File: src/rtl/rv32_arbiter_pkg.sv
// Shared types for the rv32 instruction/data memory arbiter.
package rv32_arbiter_pkg;

  localparam int FAIR_W = 4;
  localparam logic [FAIR_W-1:0] FAIR_MAX = '1;

  typedef enum logic [1:0] {
    IDLE,
    BUSY_INSTR,
    BUSY_DATA
  } arb_state_t;

  typedef enum logic [1:0] {
    GNT_NONE,
    GNT_INSTR,
    GNT_DATA
  } grant_t;

endpackage

File: src/rtl/rv32_mem_arbiter.sv
// Two-master (instruction/data) arbiter in front of a single memory port.
// Grants in IDLE are forwarded the same cycle; wait states lock the grant.
//
// state      | meaning
// IDLE       | no transfer outstanding, arbitrate combinationally
// BUSY_INSTR | instruction transfer waiting for mem_ready_in
// BUSY_DATA  | data transfer waiting for mem_ready_in
module rv32_mem_arbiter
  import rv32_arbiter_pkg::*;
#(
  parameter int unsigned FAIR_LIMIT = 4
) (
  input  logic        clk,
  input  logic        reset,
  input  logic [31:0] instr_address_in,
  input  logic        instr_read_in,
  output logic [31:0] instr_read_value_out,
  output logic        instr_ready_out,
  input  logic [31:0] data_address_in,
  input  logic        data_read_in,
  input  logic        data_write_in,
  input  logic [3:0]  data_write_mask_in,
  input  logic [31:0] data_write_value_in,
  output logic [31:0] data_read_value_out,
  output logic        data_ready_out,
  output logic [31:0] mem_address_out,
  output logic        mem_read_out,
  output logic        mem_write_out,
  output logic [3:0]  mem_write_mask_out,
  output logic [31:0] mem_write_value_out,
  input  logic [31:0] mem_read_value_in,
  input  logic        mem_ready_in
);

  localparam logic [FAIR_W-1:0] LIMIT = FAIR_W'(FAIR_LIMIT);

  arb_state_t        state;
  logic [FAIR_W-1:0] fair_count;
  grant_t            grant;
  logic              instr_req;
  logic              data_req;

  assign instr_req = instr_read_in;
  assign data_req  = data_read_in | data_write_in;

  // Reset gates the grant directly so the bus goes quiet without a clock edge.
  always_comb begin
    grant = GNT_NONE;
    case (state)
      IDLE: begin
        if (data_req && (fair_count < LIMIT)) grant = GNT_DATA;
        else if (instr_req)                   grant = GNT_INSTR;
        else if (data_req)                    grant = GNT_DATA;
      end
      BUSY_INSTR: grant = GNT_INSTR;
      BUSY_DATA:  grant = GNT_DATA;
      default:    grant = GNT_NONE;
    endcase
    if (!reset) grant = GNT_NONE;
  end

  assign instr_read_value_out = mem_read_value_in;
  assign data_read_value_out  = mem_read_value_in;

  always_comb begin
    mem_address_out     = '0;
    mem_read_out        = 1'b0;
    mem_write_out       = 1'b0;
    mem_write_mask_out  = '0;
    mem_write_value_out = '0;
    instr_ready_out     = 1'b0;
    data_ready_out      = 1'b0;
    case (grant)
      GNT_INSTR: begin
        mem_address_out = instr_address_in;
        mem_read_out    = 1'b1;
        instr_ready_out = mem_ready_in;
      end
      GNT_DATA: begin
        mem_address_out     = data_address_in;
        mem_read_out        = data_read_in;
        mem_write_out       = data_write_in;
        mem_write_mask_out  = data_write_mask_in;
        mem_write_value_out = data_write_value_in;
        data_ready_out      = mem_ready_in;
      end
      default: ;
    endcase
  end

  always_ff @(posedge clk or negedge reset) begin
    if (!reset) begin
      state      <= IDLE;
      fair_count <= '0;
    end else if (grant != GNT_NONE) begin
      if (mem_ready_in) begin
        state <= IDLE;
        // Only data completions while an instruction fetch waits count against fairness.
        if (grant == GNT_DATA && instr_read_in)
          fair_count <= (fair_count == FAIR_MAX) ? fair_count : fair_count + 1'b1;
        else
          fair_count <= '0;
      end else begin
        state <= (grant == GNT_INSTR) ? BUSY_INSTR : BUSY_DATA;
      end
    end
  end

endmodule

File: config.mk
export PLATFORM = asap7
export DESIGN_NAME = rv32_mem_arbiter
export DESIGN_NICKNAME = d
export VERILOG_FILES = /design/src/rtl/rv32_arbiter_pkg.sv /design/src/rtl/rv32_mem_arbiter.sv
export SDC_FILE = /design/constraint.sdc
export NUM_CORES = 1
export LEC_CHECK = 0
export BUFFER_PORTS_ARGS = -buffer_cell BUFx4_ASAP7_75t_R
export CORE_MARGIN = 0.75
export CORE_UTILIZATION = 32
export CORNER = BC
export CTS_CLUSTER_SIZE = 24
export DETAILED_ROUTE_END_ITERATION = 8
export PLACE_DENSITY = 0.88
export SLEW_MARGIN = 10
export SYNTH_ARGS = -nofsm -noshare
export SYNTH_HDL_FRONTEND = slang
export SYNTH_SLANG_ARGS = --single-unit
export TNS_END_PERCENT = 1
File: constraint.sdc
# times in ps, capacitances in fF
create_clock -name clk -period 250 [get_ports clk]
set_input_delay 25 -clock clk [delete_from_list [all_inputs] [get_ports clk]]
set_output_delay 25 -clock clk [all_outputs]
set_load 2 [all_outputs]
; After elaboration in Yosys (flattened, before gate mapping)
; Cells that the tools add are included.
[classes]
order_cmp = 1
bitwise_logic = 1
reduce_logical = 5
eq_ne = 6
add_sub_neg = 1
mux = 16
[op_table]
columns = operator, count
row1 = one-hot mux 32 bit (2 select lines), 1
row2 = two-way mux 32 bit, 1
row3 = two-way mux 2 bit, 6
row4 = two-way mux 4 bit, 3
row5 = one-hot mux 2 bit (3 select lines), 1
row6 = "adder 4 x 1 -> 4 bit, second input constant", 1
row7 = "== test 2 x 1 -> 1 bit, second input constant", 2
row8 = "== test 2 bit, second input constant", 2
row9 = "== test 4 bit, second input constant", 1
row10 = "less-than comparator 4 x 3 -> 1 bit, second input constant", 1
row11 = two-way mux 1 bit, 3
row12 = AND reduction 3 bit, 1
row13 = logical AND 1 bit, 2
row14 = logical NOT 2 bit, 1
row15 = "!= test 2 bit, second input constant", 1
row16 = one-hot mux 1 bit (2 select lines), 1
row17 = nonzero test 2 bit, 1
row18 = OR 1 bit, 1
[totals]
reg_bits = 6
output_inout_bits = 136
wordCells = 32

; Depth between registers and ports, before layout
; Gate-level depths: netlist (run 1).
[depth]
depth_word = 10
depth_mapped = 7

; Worst setup path before layout (run 1)
; OpenSTA, ideal clock, no wires.
[synth_timing]
path_type = flip-flop to output port
start = register state[0]
end = output mem_address_out[10]
arrival_ps = 148.6
stages_incl_launch_ff = 7
required_time_ps = 225.0
setup_slack_ps = 76.4
cell_sequence = DFFASRHQNx1 > AND2x2 > INVx1 > AOI21x1 > BUFx3 > BUFx3 > AO22x2
[synth_via]
elab_chain_len = 5
word_cells_on_any_way = 8
[synth_rtl]
columns = item, line
row1 = from (decl), rv32_mem_arbiter.sv:37  ; arb_state_t state;
row2 = from (signal assigned), rv32_mem_arbiter.sv:104  ; state <= (grant == GNT_INSTR) ? BUSY_INSTR : BUSY_DATA;
row3 = == test 2 bit (tied with other cells), rv32_mem_arbiter.sv:49  ; case (state)
row4 = one-hot mux 2 bit (3 select lines) (*), rv32_mem_arbiter.sv:49
row5 = two-way mux 2 bit (*), rv32_mem_arbiter.sv:59  ; if (!reset) grant = GNT_NONE;
row6 = == test 2 bit or == test 2 x 1 -> 1 bit (tied branches), rv32_mem_arbiter.sv:73  ; case (grant)
row7 = one-hot mux 32 bit (2 select lines) (*), rv32_mem_arbiter.sv:73
row8 = to (decl), rv32_mem_arbiter.sv:26  ; output logic [31:0] mem_address_out,
; Mark *: on every way between the ends. The rest lies on a longest branch, timed or not.

; Worst setup path in the final report (run 1)
[layout_timing]
start = register fair_count[3]
end = output mem_address_out[28]
[layout_via]
elab_chain_len = 7
word_cells_on_any_way = 8
[layout_rtl]
columns = item, line
row1 = from (decl), rv32_mem_arbiter.sv:38  ; logic [FAIR_W-1:0] fair_count;
row2 = from (signal assigned), rv32_mem_arbiter.sv:100  ; fair_count <= (fair_count == FAIR_MAX) ? fair_count : fair_count + 1'b1;
row3 = less-than comparator 4 x 3 -> 1 bit (*), rv32_mem_arbiter.sv:51  ; if (data_req && (fair_count < LIMIT)) grant = GNT_DATA;
row4 = logical AND 1 bit (*), rv32_mem_arbiter.sv:51
row5 = two-way mux 2 bit (*), rv32_mem_arbiter.sv:51
row6 = one-hot mux 2 bit (3 select lines) (*), rv32_mem_arbiter.sv:49
row7 = two-way mux 2 bit (*), rv32_mem_arbiter.sv:59
row8 = == test 2 bit or == test 2 x 1 -> 1 bit (tied branches), rv32_mem_arbiter.sv:73
row9 = one-hot mux 32 bit (2 select lines) (*), rv32_mem_arbiter.sv:73
; Marked as above.

==> out/qor.log, run 1 <==
INFO  cts            cts.sinks=6
INFO  die            design.die.area=88.5um2
INFO  synthesis      yosysTopAreaCellShare=23.7%
INFO  sta            postLayoutSetupSlackWorst=7.56ps
INFO  critical_path  crit_type=reg2out
INFO  critical_path  endpoint_kind=output port
INFO  die            die_w=9.41um
INFO  route          route.layer.m2.wl=206um
INFO  synthesis      synth_area_leaders=BUFx2_ASAP7_75t_R (24%), AO22x2_ASAP7_75t_R (20%), AND2x2_ASAP7_75t_R (17%)
INFO  power_and_ir_drop power.static_leakage=26.6nW
INFO  global_route   grt.overflow.total=0
INFO  critical_path  reg2reg_setup_slack=62ps
INFO  critical_path  critical_path_arrival=217ps
INFO  synthesis      postSynthRegisterBits=6
INFO  die            core_area=61.7um2
INFO  cts            cts_buffers=3
INFO  sta            maxSlewViolCount=0
INFO  power_and_ir_drop ir_drop=1060uV
INFO  sta            finalCriticalPeriod=242ps
INFO  cts            post_cts.resized_instances=0
INFO  critical_path  critical_path_peak_fanout=35
INFO  run_status     status=finished, final reports clean
INFO  sta            final.period_utilization=97.0%
INFO  critical_path  timing.critical_path.from_type=flop
INFO  synthesis      synthCells=191
INFO  finish         final_cell_area_excluding_filler_cells=34.3um2
INFO  cts            cts.path.max_buffers=2
INFO  job            timing.max_cap.violations=0
INFO  placed_design  place_area=34.0um2
INFO  sta            final_total_negative_setup_slack=0ps
INFO  die            effective_utilization_at_floorplan=32.4%
INFO  critical_path  timing.critical_path.cells=NAND2x1 > OA21x2 > OA211x2 > AO22x2 > BUFx4
INFO  placed_design  hpwl=611um
INFO  route          antenna_left=0
INFO  power_and_ir_drop power.density=3470mW/mm2
INFO  cts            worst_skew_pair.late_latency=27ps
INFO  placed_design  place_ws=39.4ps
INFO  cts            clock_tree.htree_level_count=1
INFO  synthesis      post_synth.cell_area_avg=0.105um2
INFO  synthesis      synth.lib_cells_used.distinct=28
INFO  die            core.rowCount=29
INFO  hold_path      worstHoldPathType=in2async
INFO  critical_path  cp_buf_inv_count=1
INFO  global_route   grt_max_degree=45
INFO  synthesis      synthesis.yosys.warnings=1
INFO  synthesis      post-synth-top-count-cell=BUFx2_ASAP7_75t_R
INFO  route          wl_m3=271um
INFO  finish         nNetsFinal=444
INFO  cts            cts.repair_timing.setup_buffer_count=0
INFO  critical_path  critPathRequiredTime=225ps
INFO  route          drcViolationCount=0
INFO  route          routedWlPerCell=1.95um
INFO  route          avgViaCountPerCell=6.11
INFO  sta            setup_viol=0
INFO  sta            finalHoldViolCount=0
INFO  cts            cts_hold_repair.buffers=1
INFO  sta            finalClockSkew=1.15ps
INFO  finish         fraction_of_layout_instances_using_a_drive_strength_above_1=86.2%
INFO  route          dr_total_vias=2213
INFO  route          detail_route.iter0.violations=29
INFO  sta            rsz0062_at_grt=false
INFO  synthesis      ys.flop_type=DFFASRHQNx1_ASAP7_75t_R
INFO  route          drt-pass1-iter-count=2
INFO  route          drt_wl_total=707um
INFO  critical_path  worst_path_max_delay_cell=OA211x2_ASAP7_75t_R
INFO  die            top_level_ports=274
INFO  global_route   vias_in_the_first_global_route=2188
INFO  placed_design  gpl.final_weighted_congestion=0.589
INFO  finish         final_core_util=55.5%
INFO  die            dieHeight=9.41um
INFO  sta            worstMarginPinSlew=87.3ps
INFO  route          dr_wl_m4=104um
INFO  sta            slew_headroom=72.7%
INFO  synthesis      post_synth_instance_area=20.0um2
INFO  global_route   grt_pass1_wl=1060um
INFO  critical_path  cp_top_family=compound AO/OA/AOI/OAI gates
INFO  cts            cts-root-buf=BUFx2_ASAP7_75t_R
INFO  synthesis      synth_top_cell_by_area=BUFx2_ASAP7_75t_R
INFO  synthesis      ys_async_sr_fraction=100%
INFO  placed_design  buffer_ports.inserted=177
INFO  cts            cts_tree=done
INFO  finish         n_antenna_cell=0
INFO  synthesis      leading_cell_types_by_count_after_synthesis=BUFx2_ASAP7_75t_R (65), AND2x2_ASAP7_75t_R (39), AO22x2_ASAP7_75t_R (28), INVx1_ASAP7_75t_R (8), BUFx3_ASAP7_75t_R (7)
INFO  global_route   globalRouteTotalUtil=9.28%
INFO  finish         layout-area-overhead-vs-synth=71.2%
INFO  sta            max_freq=4.12GHz
INFO  synthesis      synth.yosys.seq_area_share=11.4%
INFO  critical_path  cpPeakStageDelay=52ps
INFO  cts            worst_setup_hold_path_clk_slew=10ps
[registers in the layout, indices dropped and copies added (netlist names)]
register / count
fair_count: 4
state: 2
[routing by layer]
metal	GRT usage (%)	part of all wire [%]	vias up
M5	6.88	15	31
M6	2.15	2.0	2
M3	15.8	38	236
M4	4.62	15	188
M7	0	0	-
M1	-	-	803
M2	17.6	29	953
[cells by family (layout without fill, tap and decap cells)]
family          count (synthesis)  in the layout  synth area share, %
compound gates                 47             47                 31.0
xor+xnor                        1              1                0.801
buf+inv                        85            193                 33.4
flops                           6              6                 11.4
other cells                     1              6                0.218
simple gates                   51             51                 23.2
[worst register-to-register path, delay by kind of cell, from the launching register on]
family	cells	stage delay [ps]
DFF	1	49
and+or+nand+nor	2	51
buffers and inverters	1	28
AOI/OAI and AO/OA	3	46
[cell type report]
class	count	area, um2
multi-input combinational	99	11.0
timing repair buffer	181	18.4
inverter	9	0.408
fill	352	27.5
clock buffer	3	0.219
tap	58	1.69
tie	6	0.262
sequential	6	2.27
[metrics by stage]
| stage | hold WS [ps] | power (mW) | instances |
|---|---|---|---|
| 4_1_cts | 7.69 | 0.119 | 362 |
| 6_report | 7.76 | 0.119 | 362 |
| 3_5_place_dp | 29.9 | 0.0894 | 358 |
| 5_1_grt | 7.38 | 0.123 | 362 |
| 2_1_floorplan | 8.10 | 0.0608 | 196 |
| 3_3_place_gp | 29.1 | 0.0889 | 358 |
[worst paths after layout]
path                                      startpoint                   endpoint  depth (start not counted)
max                        fair_count[3]$_DFFE_PN0P_        mem_address_out[28]                          5
min                                            reset  fair_count[3]$_DFFE_PN0P_                          2
max reg2reg                fair_count[3]$_DFFE_PN0P_  fair_count[2]$_DFFE_PN0P_                          6
min reg2reg                fair_count[3]$_DFFE_PN0P_  fair_count[3]$_DFFE_PN0P_                          1
max in group asynchronous                      reset  fair_count[1]$_DFFE_PN0P_                          2
min in group clk                        mem_ready_in       state[1]$_DFFE_PN0P_                          2
[where the power goes]
group	internal (mW)	switching, mW
clock network	0.0160	0.0139
logic	0.0511	0.0128
registers	0.0253	0
[cells in the final DEF, fill, tap and decap left out, drive strengths merged, types with 2 or more instances in the layout]
master     Yosys  routed
BUF           76     184
AND2          40      40
AO22          32      32
INV            9       9
AO21           7       7
DFFASRHQN      6       6
TIEHI          1       6
AOI21          3       3
NAND2          2       2
OA21           2       2
OR3            2       2
AND5           2       2
AND4           2       2
(Power assumes the default switching activity.)
==> run 2, diff against run 1 <==
- CORE_MARGIN: 0.75 -> 2.5
==> run 2 against run 1 <==
Effect of this change:
- sequential share of layout area about the same
- maximum frequency increased by 6.9%
- power decreased by 0.34%
- global-route usage decreased by 2.4 points
- critical path depth increased by 1
- critical path type unchanged
==> out/qor.log, run 2 (synthesis results as in run 1) <==
INFO  run_status     status=finished, final reports clean
INFO  global_route   grt.overflow.total=0 [unchanged]
INFO  sta            final.period_utilization=90.8% [-6.2 points]
INFO  finish         layout-area-overhead-vs-synth=71.7%
INFO  finish         final_layout_fill_cell_count=306 [-13%]
INFO  critical_path  reg2reg_setup_slack=58ps [-4 ps]
INFO  critical_path  reg2reg_from=state[0]$_DFFE_PN0P_
INFO  route          wl_m3=361um [+33%]
INFO  global_route   use_m2=10.2% [-7.5 points]
INFO  route          route.layer.m2.wl=259um [+26%]
INFO  critical_path  critical_path_peak_fanout=56 [+60%]
INFO  sta            max_freq=4.41GHz [+6.9%]
INFO  power_and_ir_drop ir_drop=899uV [-15%]
INFO  critical_path  cp_top_family=buffers and inverters
INFO  sta            postLayoutSetupSlackWorst=23.1ps [+15.6 ps]
INFO  finish         max_flop_register=fair_count
INFO  global_route   grt_max_degree=57 [+27%]
INFO  route          detail_route.iter0.violations=72 [+150%]
INFO  critical_path  cp_buf_inv_count=3 [+2]
INFO  power_and_ir_drop power.static_leakage=26.8nW [+0.76%]
INFO  route          dr_total_vias=2240 [+1.2%]
INFO  job            timing.max_cap.violations=0 [unchanged]
INFO  sta            holdWs=8.39ps [+0.635 ps]
INFO  route          drt-pass1-iter-count=2 [unchanged]
INFO  cts            worst_setup_hold_path_clk_slew=9ps [about the same]
INFO  critical_path  worstReg2RegEnd=fair_count[2]$_DFFE_PN0P_
INFO  route          dr_wl_m4=165um [+59%]
INFO  cts            post_cts.resized_instances=0 [unchanged]
INFO  route          drt_wl_total=1040um [+47%]
INFO  finish         largest_reg_flops=4 [unchanged]
INFO  sta            finalCriticalPeriod=227ps [-15.6 ps]
INFO  critical_path  critical_path_arrival=202ps [-16 ps]
INFO  critical_path  reg2regPathDepth=6 [unchanged]
INFO  route          routedWlPerCell=2.88um [+47%]
INFO  sta            maxSlewViolCount=0 [unchanged]
INFO  global_route   grt_use_m3=10.8% [-5.0 points]
INFO  critical_path  critPathRequiredTime=225ps [about the same]
INFO  die            core.rowCount=28 [-3.4%]
INFO  sta            finalHoldViolCount=0 [unchanged]
INFO  cts            cts.path.max_buffers=2 [unchanged]
INFO  cts            cts.sinks=6 [unchanged]
INFO  global_route   globalRouteTotalUtil=6.88% [-2.4 points]
INFO  critical_path  endpoint_kind=output port
INFO  cts            clock_tree.htree_level_count=1 [unchanged]
INFO  hold_path      worstHoldPathType=in2async
INFO  finish         most_common_library_cell_in_the_layout_ignoring_fill_and_taps=BUFx4_ASAP7_75t_R
INFO  sta            setup_viol=0 [unchanged]
INFO  die            core_area=59.2um2 [-4.1%]
INFO  finish         mostFrequentLayoutCells=BUFx4_ASAP7_75t_R (177), AND2x2_ASAP7_75t_R (39), AO22x2_ASAP7_75t_R (28), INVx1_ASAP7_75t_R (8)
INFO  critical_path  crit_type=reg2out
INFO  critical_path  timing.critical_path.cells=AND2x2 > INVx1 > AOI21x1 > BUFx6f > AO22x2 > BUFx4
INFO  finish         nNetsFinal=445 [+0.23%]
INFO  finish         fraction_of_layout_instances_using_a_drive_strength_above_1=86.2% [about the same]
INFO  sta            final_total_negative_setup_slack=0ps [unchanged]
INFO  sta            worstMarginPinSlew=52.2ps [-35.1 ps]
INFO  die            dieHeight=12.9um [+37%]
INFO  sta            slew_headroom=83.7% [+11 points]
INFO  die            design.die.area=167um2 [+88%]
INFO  sta            finalClockSkew=1.01ps [-0.135 ps]
INFO  die            effective_utilization_at_floorplan=33.8% [+1.4 points]
INFO  critical_path  cpPeakStageDelay=51ps [-2 ps]
INFO  finish         n_antenna_cell=0 [unchanged]
INFO  cts            cts_buffers=3 [unchanged]
INFO  global_route   grt_pass1_wl=1390um [+31%]
INFO  global_route   gr-max-usage-layer=M3
INFO  route          avgViaCountPerCell=6.20 [+1.5%]
INFO  finish         top_regs=fair_count (4), state (2)
INFO  route          drcViolationCount=0 [unchanged]
INFO  route          antenna_left=0 [unchanged]
INFO  global_route   global_route.usage.m4=5.22% [+0.60 points]
INFO  die            top_level_ports=274 [unchanged]
INFO  global_route   vias_in_the_first_global_route=2119 [-3.2%]
INFO  sta            rsz0062_at_grt=false
INFO  placed_design  gpl.final_weighted_congestion=0.586 [-0.49%]
INFO  placed_design  buffer_ports.inserted=177 [unchanged]
INFO  cts            cts-root-buf=BUFx2_ASAP7_75t_R
INFO  critical_path  worst_path_max_delay_cell=DFFASRHQNx1_ASAP7_75t_R
INFO  cts            cts_tree=done
INFO  placed_design  place_ws=38.1ps [-1.29 ps]
INFO  critical_path  timing.critical_path.from_type=flop
INFO  cts            worst_skew_pair.late_latency=27ps [about the same]
INFO  power_and_ir_drop power.density=3450mW/mm2 [-0.67%]
INFO  placed_design  hpwl=925um [+51%]
INFO  die            die_w=12.9um [+37%]
## run 2: layout make-up
class | count | area, um2 | area share [%]
timing repair buffer | 181 | 18.5 | 53.7
multi-input combinational | 100 | 11.1 | 32.4
sequential | 6 | 2.27 | 6.62
tap | 56 | 1.63 | 4.75
inverter | 9 | 0.408 | 1.19
tie | 6 | 0.262 | 0.763
clock buffer | 3 | 0.219 | 0.636
## run 2: per-stage QoR
| stage | instances | area [um2] | utilization [%] | total power [mW] |
|---|---|---|---|---|
| floorplan | 196 | 20.2 | - | 0.0608 |
| finish | 361 | 34.4 | 58.1 | 0.119 |
| global route | 361 | 34.4 | 58.1 | 0.123 |
| CTS | 360 | 34.3 | 57.9 | 0.119 |
| detailed placement | 356 | 34.0 | 57.4 | 0.0895 |
| global placement | 356 | 34.0 | 57.4 | 0.0892 |
## run 2: layer usage
metal  vias to the layer above  share of wire, %
M6                           6               1.9
M7                           -                 0
M4                         197                16
M2                         957                25
M1                         808                 -
M3                         227                35
M5                          45                22
## run 2: worst max-delay path by stage
stage / start / endpoint / slack (ps) / cells past startpoint
5_1_grt: fair_count[3]$_DFFE_PN0P_ / mem_address_out[17] / 12 / 6
3_5_place_dp: fair_count[3]$_DFFE_PN0P_ / mem_address_out[29] / 38 / 5
4_1_cts: fair_count[3]$_DFFE_PN0P_ / mem_address_out[29] / 8 / 5
2_1_floorplan: state[0]$_DFFE_PN0P_ / mem_address_out[10] / 76 / 6
6_report: state[0]$_DFFE_PN0P_ / mem_address_out[15] / 23 / 6
3_3_place_gp: fair_count[3]$_DFFE_PN0P_ / mem_address_out[14] / 42 / 5
## run 2: where the power goes
part           leakage, nW  switching (mW)  internal (mW)
clock network        0.130          0.0131         0.0159
logic                 25.9          0.0131         0.0511
registers            0.689               0         0.0253
## run 2: timing repair
action	CTS	global route
setup buffers	0	0
hold buffers	1	0
setup endpoints to repair	0	17
endpoints found under the hold margin	6	0
==> run 3, diff against run 2 <==
- CAP_MARGIN: default -> 20
- PLACE_DENSITY: 0.88 -> default
- PLACE_DENSITY_LB_ADDON: default -> 0.05
==> run 3 against run 2 <==
Effect of this change:
- maximum frequency decreased by 6.5%
- core utilization decreased by 0.34 points
- sequential share of layout area about the same
- clock power about the same
- power decreased by 0.43%
- clock skew increased by 0.18 ps
- final area decreased by 0.59%
- critical path depth decreased by 1
- critical path type unchanged
==> out/qor.log, run 3 (synthesis results as in run 1) <==
INFO  critical_path  worstReg2RegEnd=state[0]$_DFFE_PN0P_
INFO  finish         most_common_library_cell_in_the_layout_ignoring_fill_and_taps=BUFx4_ASAP7_75t_R
INFO  global_route   grt.overflow.total=0 [unchanged]
INFO  finish         top_regs=fair_count (4), state (2)
INFO  die            top_level_ports=274 [unchanged]
INFO  sta            maxSlewViolCount=0 [unchanged]
INFO  finish         fraction_of_layout_instances_using_a_drive_strength_above_1=86.1% [-0.091 points]
INFO  route          avgViaCountPerCell=6.00 [-3.3%]
INFO  cts            cts_tree=done
INFO  critical_path  critPathRequiredTime=225ps [about the same]
INFO  finish         nNetsFinal=443 [-0.45%]
INFO  global_route   grt_use_m3=10.5% [-0.35 points]
INFO  route          antenna_left=0 [unchanged]
INFO  global_route   vias_in_the_first_global_route=2052 [-3.2%]
INFO  critical_path  crit_type=reg2out
INFO  critical_path  timing.critical_path.cells=NAND2x1 > OA21x2 > OA211x2 > AO22x1 > BUFx4
INFO  global_route   globalRouteTotalUtil=6.76% [-0.12 points]
INFO  critical_path  critical_path_arrival=218ps [+16 ps]
INFO  die            effective_utilization_at_floorplan=33.8% [unchanged]
INFO  critical_path  critical_path_peak_fanout=35 [-38%]
INFO  cts            post_cts.resized_instances=0 [unchanged]
INFO  sta            final.period_utilization=97.1% [+6.3 points]
INFO  job            timing.max_cap.violations=0 [unchanged]
INFO  finish         max_flop_register=fair_count
INFO  sta            final_total_negative_setup_slack=0ps [unchanged]
INFO  route          routedWlPerCell=2.82um [-2.2%]
INFO  hold_path      worstHoldPathType=in2async
INFO  cts            cts-root-buf=BUFx2_ASAP7_75t_R
INFO  finish         final_cell_area_excluding_filler_cells=34.2um2 [-0.59%]
INFO  sta            finalHoldViolCount=0 [unchanged]
INFO  critical_path  worstSetupPathDepth=5 [-1]
INFO  global_route   gr-max-usage-layer=M3
INFO  cts            cts.repair_timing.setup_buffer_count=0 [unchanged]
INFO  finish         n_antenna_cell=0 [unchanged]
INFO  finish         final_layout_fill_cell_count=319 [+4.2%]
INFO  sta            worstMarginPinSlew=91.3ps [+39.1 ps]
INFO  power_and_ir_drop swShare=21.8% [-0.33 points]
INFO  critical_path  reg2regPathDepth=5 [-1]
INFO  sta            slew_headroom=71.5% [-12 points]
INFO  finish         layout-area-overhead-vs-synth=70.7%
INFO  critical_path  cp_buf_inv_count=1 [-2]
INFO  critical_path  cpPeakStageDelay=50ps [about the same]
INFO  sta            holdWs=8.59ps [+0.193 ps]
INFO  die            design.die.area=167um2 [unchanged]
INFO  global_route   global_route.usage.m4=7.69% [+2.5 points]
INFO  power_and_ir_drop power.static_leakage=26.6nW [-0.75%]
INFO  die            dieHeight=12.9um [unchanged]
INFO  power_and_ir_drop combinationalPowerShare=54.0% [-0.2 points]
INFO  sta            max_freq=4.12GHz [-6.5%]
INFO  critical_path  critical_path_endpoint=mem_address_out[0]
INFO  die            core_area=59.2um2 [unchanged]
INFO  power_and_ir_drop power.density=3460mW/mm2 [+0.17%]
INFO  global_route   grt_max_degree=44 [-23%]
INFO  cts            cts.sinks=6 [unchanged]
INFO  power_and_ir_drop p_seq_share=21.4% [about the same]
INFO  critical_path  reg2reg_from=fair_count[3]$_DFFE_PN0P_
INFO  power_and_ir_drop switchingPower=25.7uW [-1.9%]
INFO  sta            finalCriticalPeriod=243ps [+15.8 ps]
INFO  sta            setup_viol=0 [unchanged]
INFO  placed_design  hpwl=905um [-2.2%]
INFO  placed_design  gpl.final_weighted_congestion=0.558 [-4.7%]
INFO  global_route   use_m2=10.1% [-0.12 points]
INFO  placed_design  place_area=33.9um2 [-0.26%]
INFO  route          drt-pass1-iter-count=2 [unchanged]
INFO  run_status     status=finished, final reports clean
INFO  cts            worst_setup_hold_path_clk_slew=10ps [about the same]
INFO  power_and_ir_drop power.share.clock=24.6% [about the same]
INFO  cts            clock_tree.htree_level_count=1 [unchanged]
INFO  critical_path  worst_path_max_delay_cell=OA211x2_ASAP7_75t_R
INFO  critical_path  cp_top_family=compound AO/OA/AOI/OAI gates
INFO  cts            cts.path.max_buffers=2 [unchanged]
INFO  finish         largest_reg_flops=4 [unchanged]
INFO  route          drcViolationCount=0 [unchanged]
INFO  cts            cts_hold_repair.buffers=1 [unchanged]
INFO  finish         mostFrequentLayoutCells=BUFx4_ASAP7_75t_R (177), AND2x2_ASAP7_75t_R (39), AO22x2_ASAP7_75t_R (28), INVx1_ASAP7_75t_R (8)
INFO  global_route   grt_pass1_wl=1370um [-1.6%]
INFO  critical_path  reg2reg_setup_slack=69ps [+11 ps]
INFO  route          drt_wl_total=1010um [-2.7%]
INFO  placed_design  buffer_ports.inserted=177 [unchanged]
INFO  cts            worst_skew_pair.late_latency=26ps [about the same]
INFO  cts            cts_buffers=3 [unchanged]
INFO  route          dr_total_vias=2154 [-3.8%]
INFO  critical_path  endpoint_kind=output port
INFO  sta            finalClockSkew=1.19ps [+0.176 ps]
INFO  route          detail_route.iter0.violations=23 [-68%]
INFO  critical_path  timing.critical_path.from_type=flop
INFO  die            die_w=12.9um [unchanged]
INFO  critical_path  worst_setup_path_startpoint=fair_count[2]$_DFFE_PN0P_
INFO  die            core.rowCount=28 [unchanged]
INFO  power_and_ir_drop internal_power=92.3uW [about the same]
INFO  sta            rsz0062_at_grt=false
INFO  power_and_ir_drop ir_drop=1310uV [+46%]
## run 3: power groups by stage
| stage | Combinational [mW] | Clock [mW] | Sequential [mW] |
|---|---|---|---|
| 2_1_floorplan | 0.0349 | 0 | 0.0258 |
| 3_3_place_gp | 0.0630 | 0 | 0.0258 |
| 3_5_place_dp | 0.0634 | 0 | 0.0258 |
| 4_1_cts | 0.0639 | 0.0292 | 0.0253 |
| 5_1_grt | 0.0658 | 0.0312 | 0.0253 |
| 6_report | 0.0638 | 0.0290 | 0.0253 |
## run 3: worst register-to-register path, stage delays in order (launching register included)
cell	delay, ps
DFFASRHQNx1_ASAP7_75t_R	48
NAND2x1_ASAP7_75t_R	11
OA21x2_ASAP7_75t_R	18
OA211x2_ASAP7_75t_R	50
AND2x4_ASAP7_75t_R	31
AOI21x1_ASAP7_75t_R	9
## run 3: metrics by stage
step | power, mW | cells | utilization (%) | worst slack [ps]
floorplan | 0.0608 | 196 | - | 76.4
global placement | 0.0888 | 355 | 57.2 | 39.5
detailed placement | 0.0892 | 355 | 57.2 | 39.8
CTS | 0.118 | 359 | 57.7 | 10.4
global route | 0.122 | 359 | 57.7 | 0.114
finish | 0.118 | 359 | 57.7 | 7.32
## run 3: layer usage
metal  share of wire (%)  routed length, um
M2                    26                261
M3                    34                343
M4                    22                223
M5                    17                173
M6                  0.99                 10
M7                     0                  0
## run 3: how the worst min path moves through the flow
stage / startpoint / to / slack [ps] / cells past startpoint
6_report: reset / fair_count[0]$_DFFE_PN0P_ / 9 / 2
5_1_grt: reset / fair_count[3]$_DFFE_PN0P_ / 8 / 2
2_1_floorplan: reset / fair_count[0]$_DFFE_PN0P_ / 8 / 0
4_1_cts: reset / fair_count[2]$_DFFE_PN0P_ / 8 / 2
3_5_place_dp: reset / fair_count[1]$_DFFE_PN0P_ / 30 / 1
3_3_place_gp: reset / fair_count[0]$_DFFE_PN0P_ / 30 / 1
## run 3: cell type report
cell class	instances	area (um2)	area share (%)
Timing Repair Buffer	180	18.4	53.8
Tap cell	56	1.63	4.78
Tie cell	6	0.262	0.768
Multi-Input combinational cell	99	11.0	32.2
Sequential cell	6	2.27	6.66
Inverter	9	0.408	1.19
Clock buffer	3	0.219	0.640
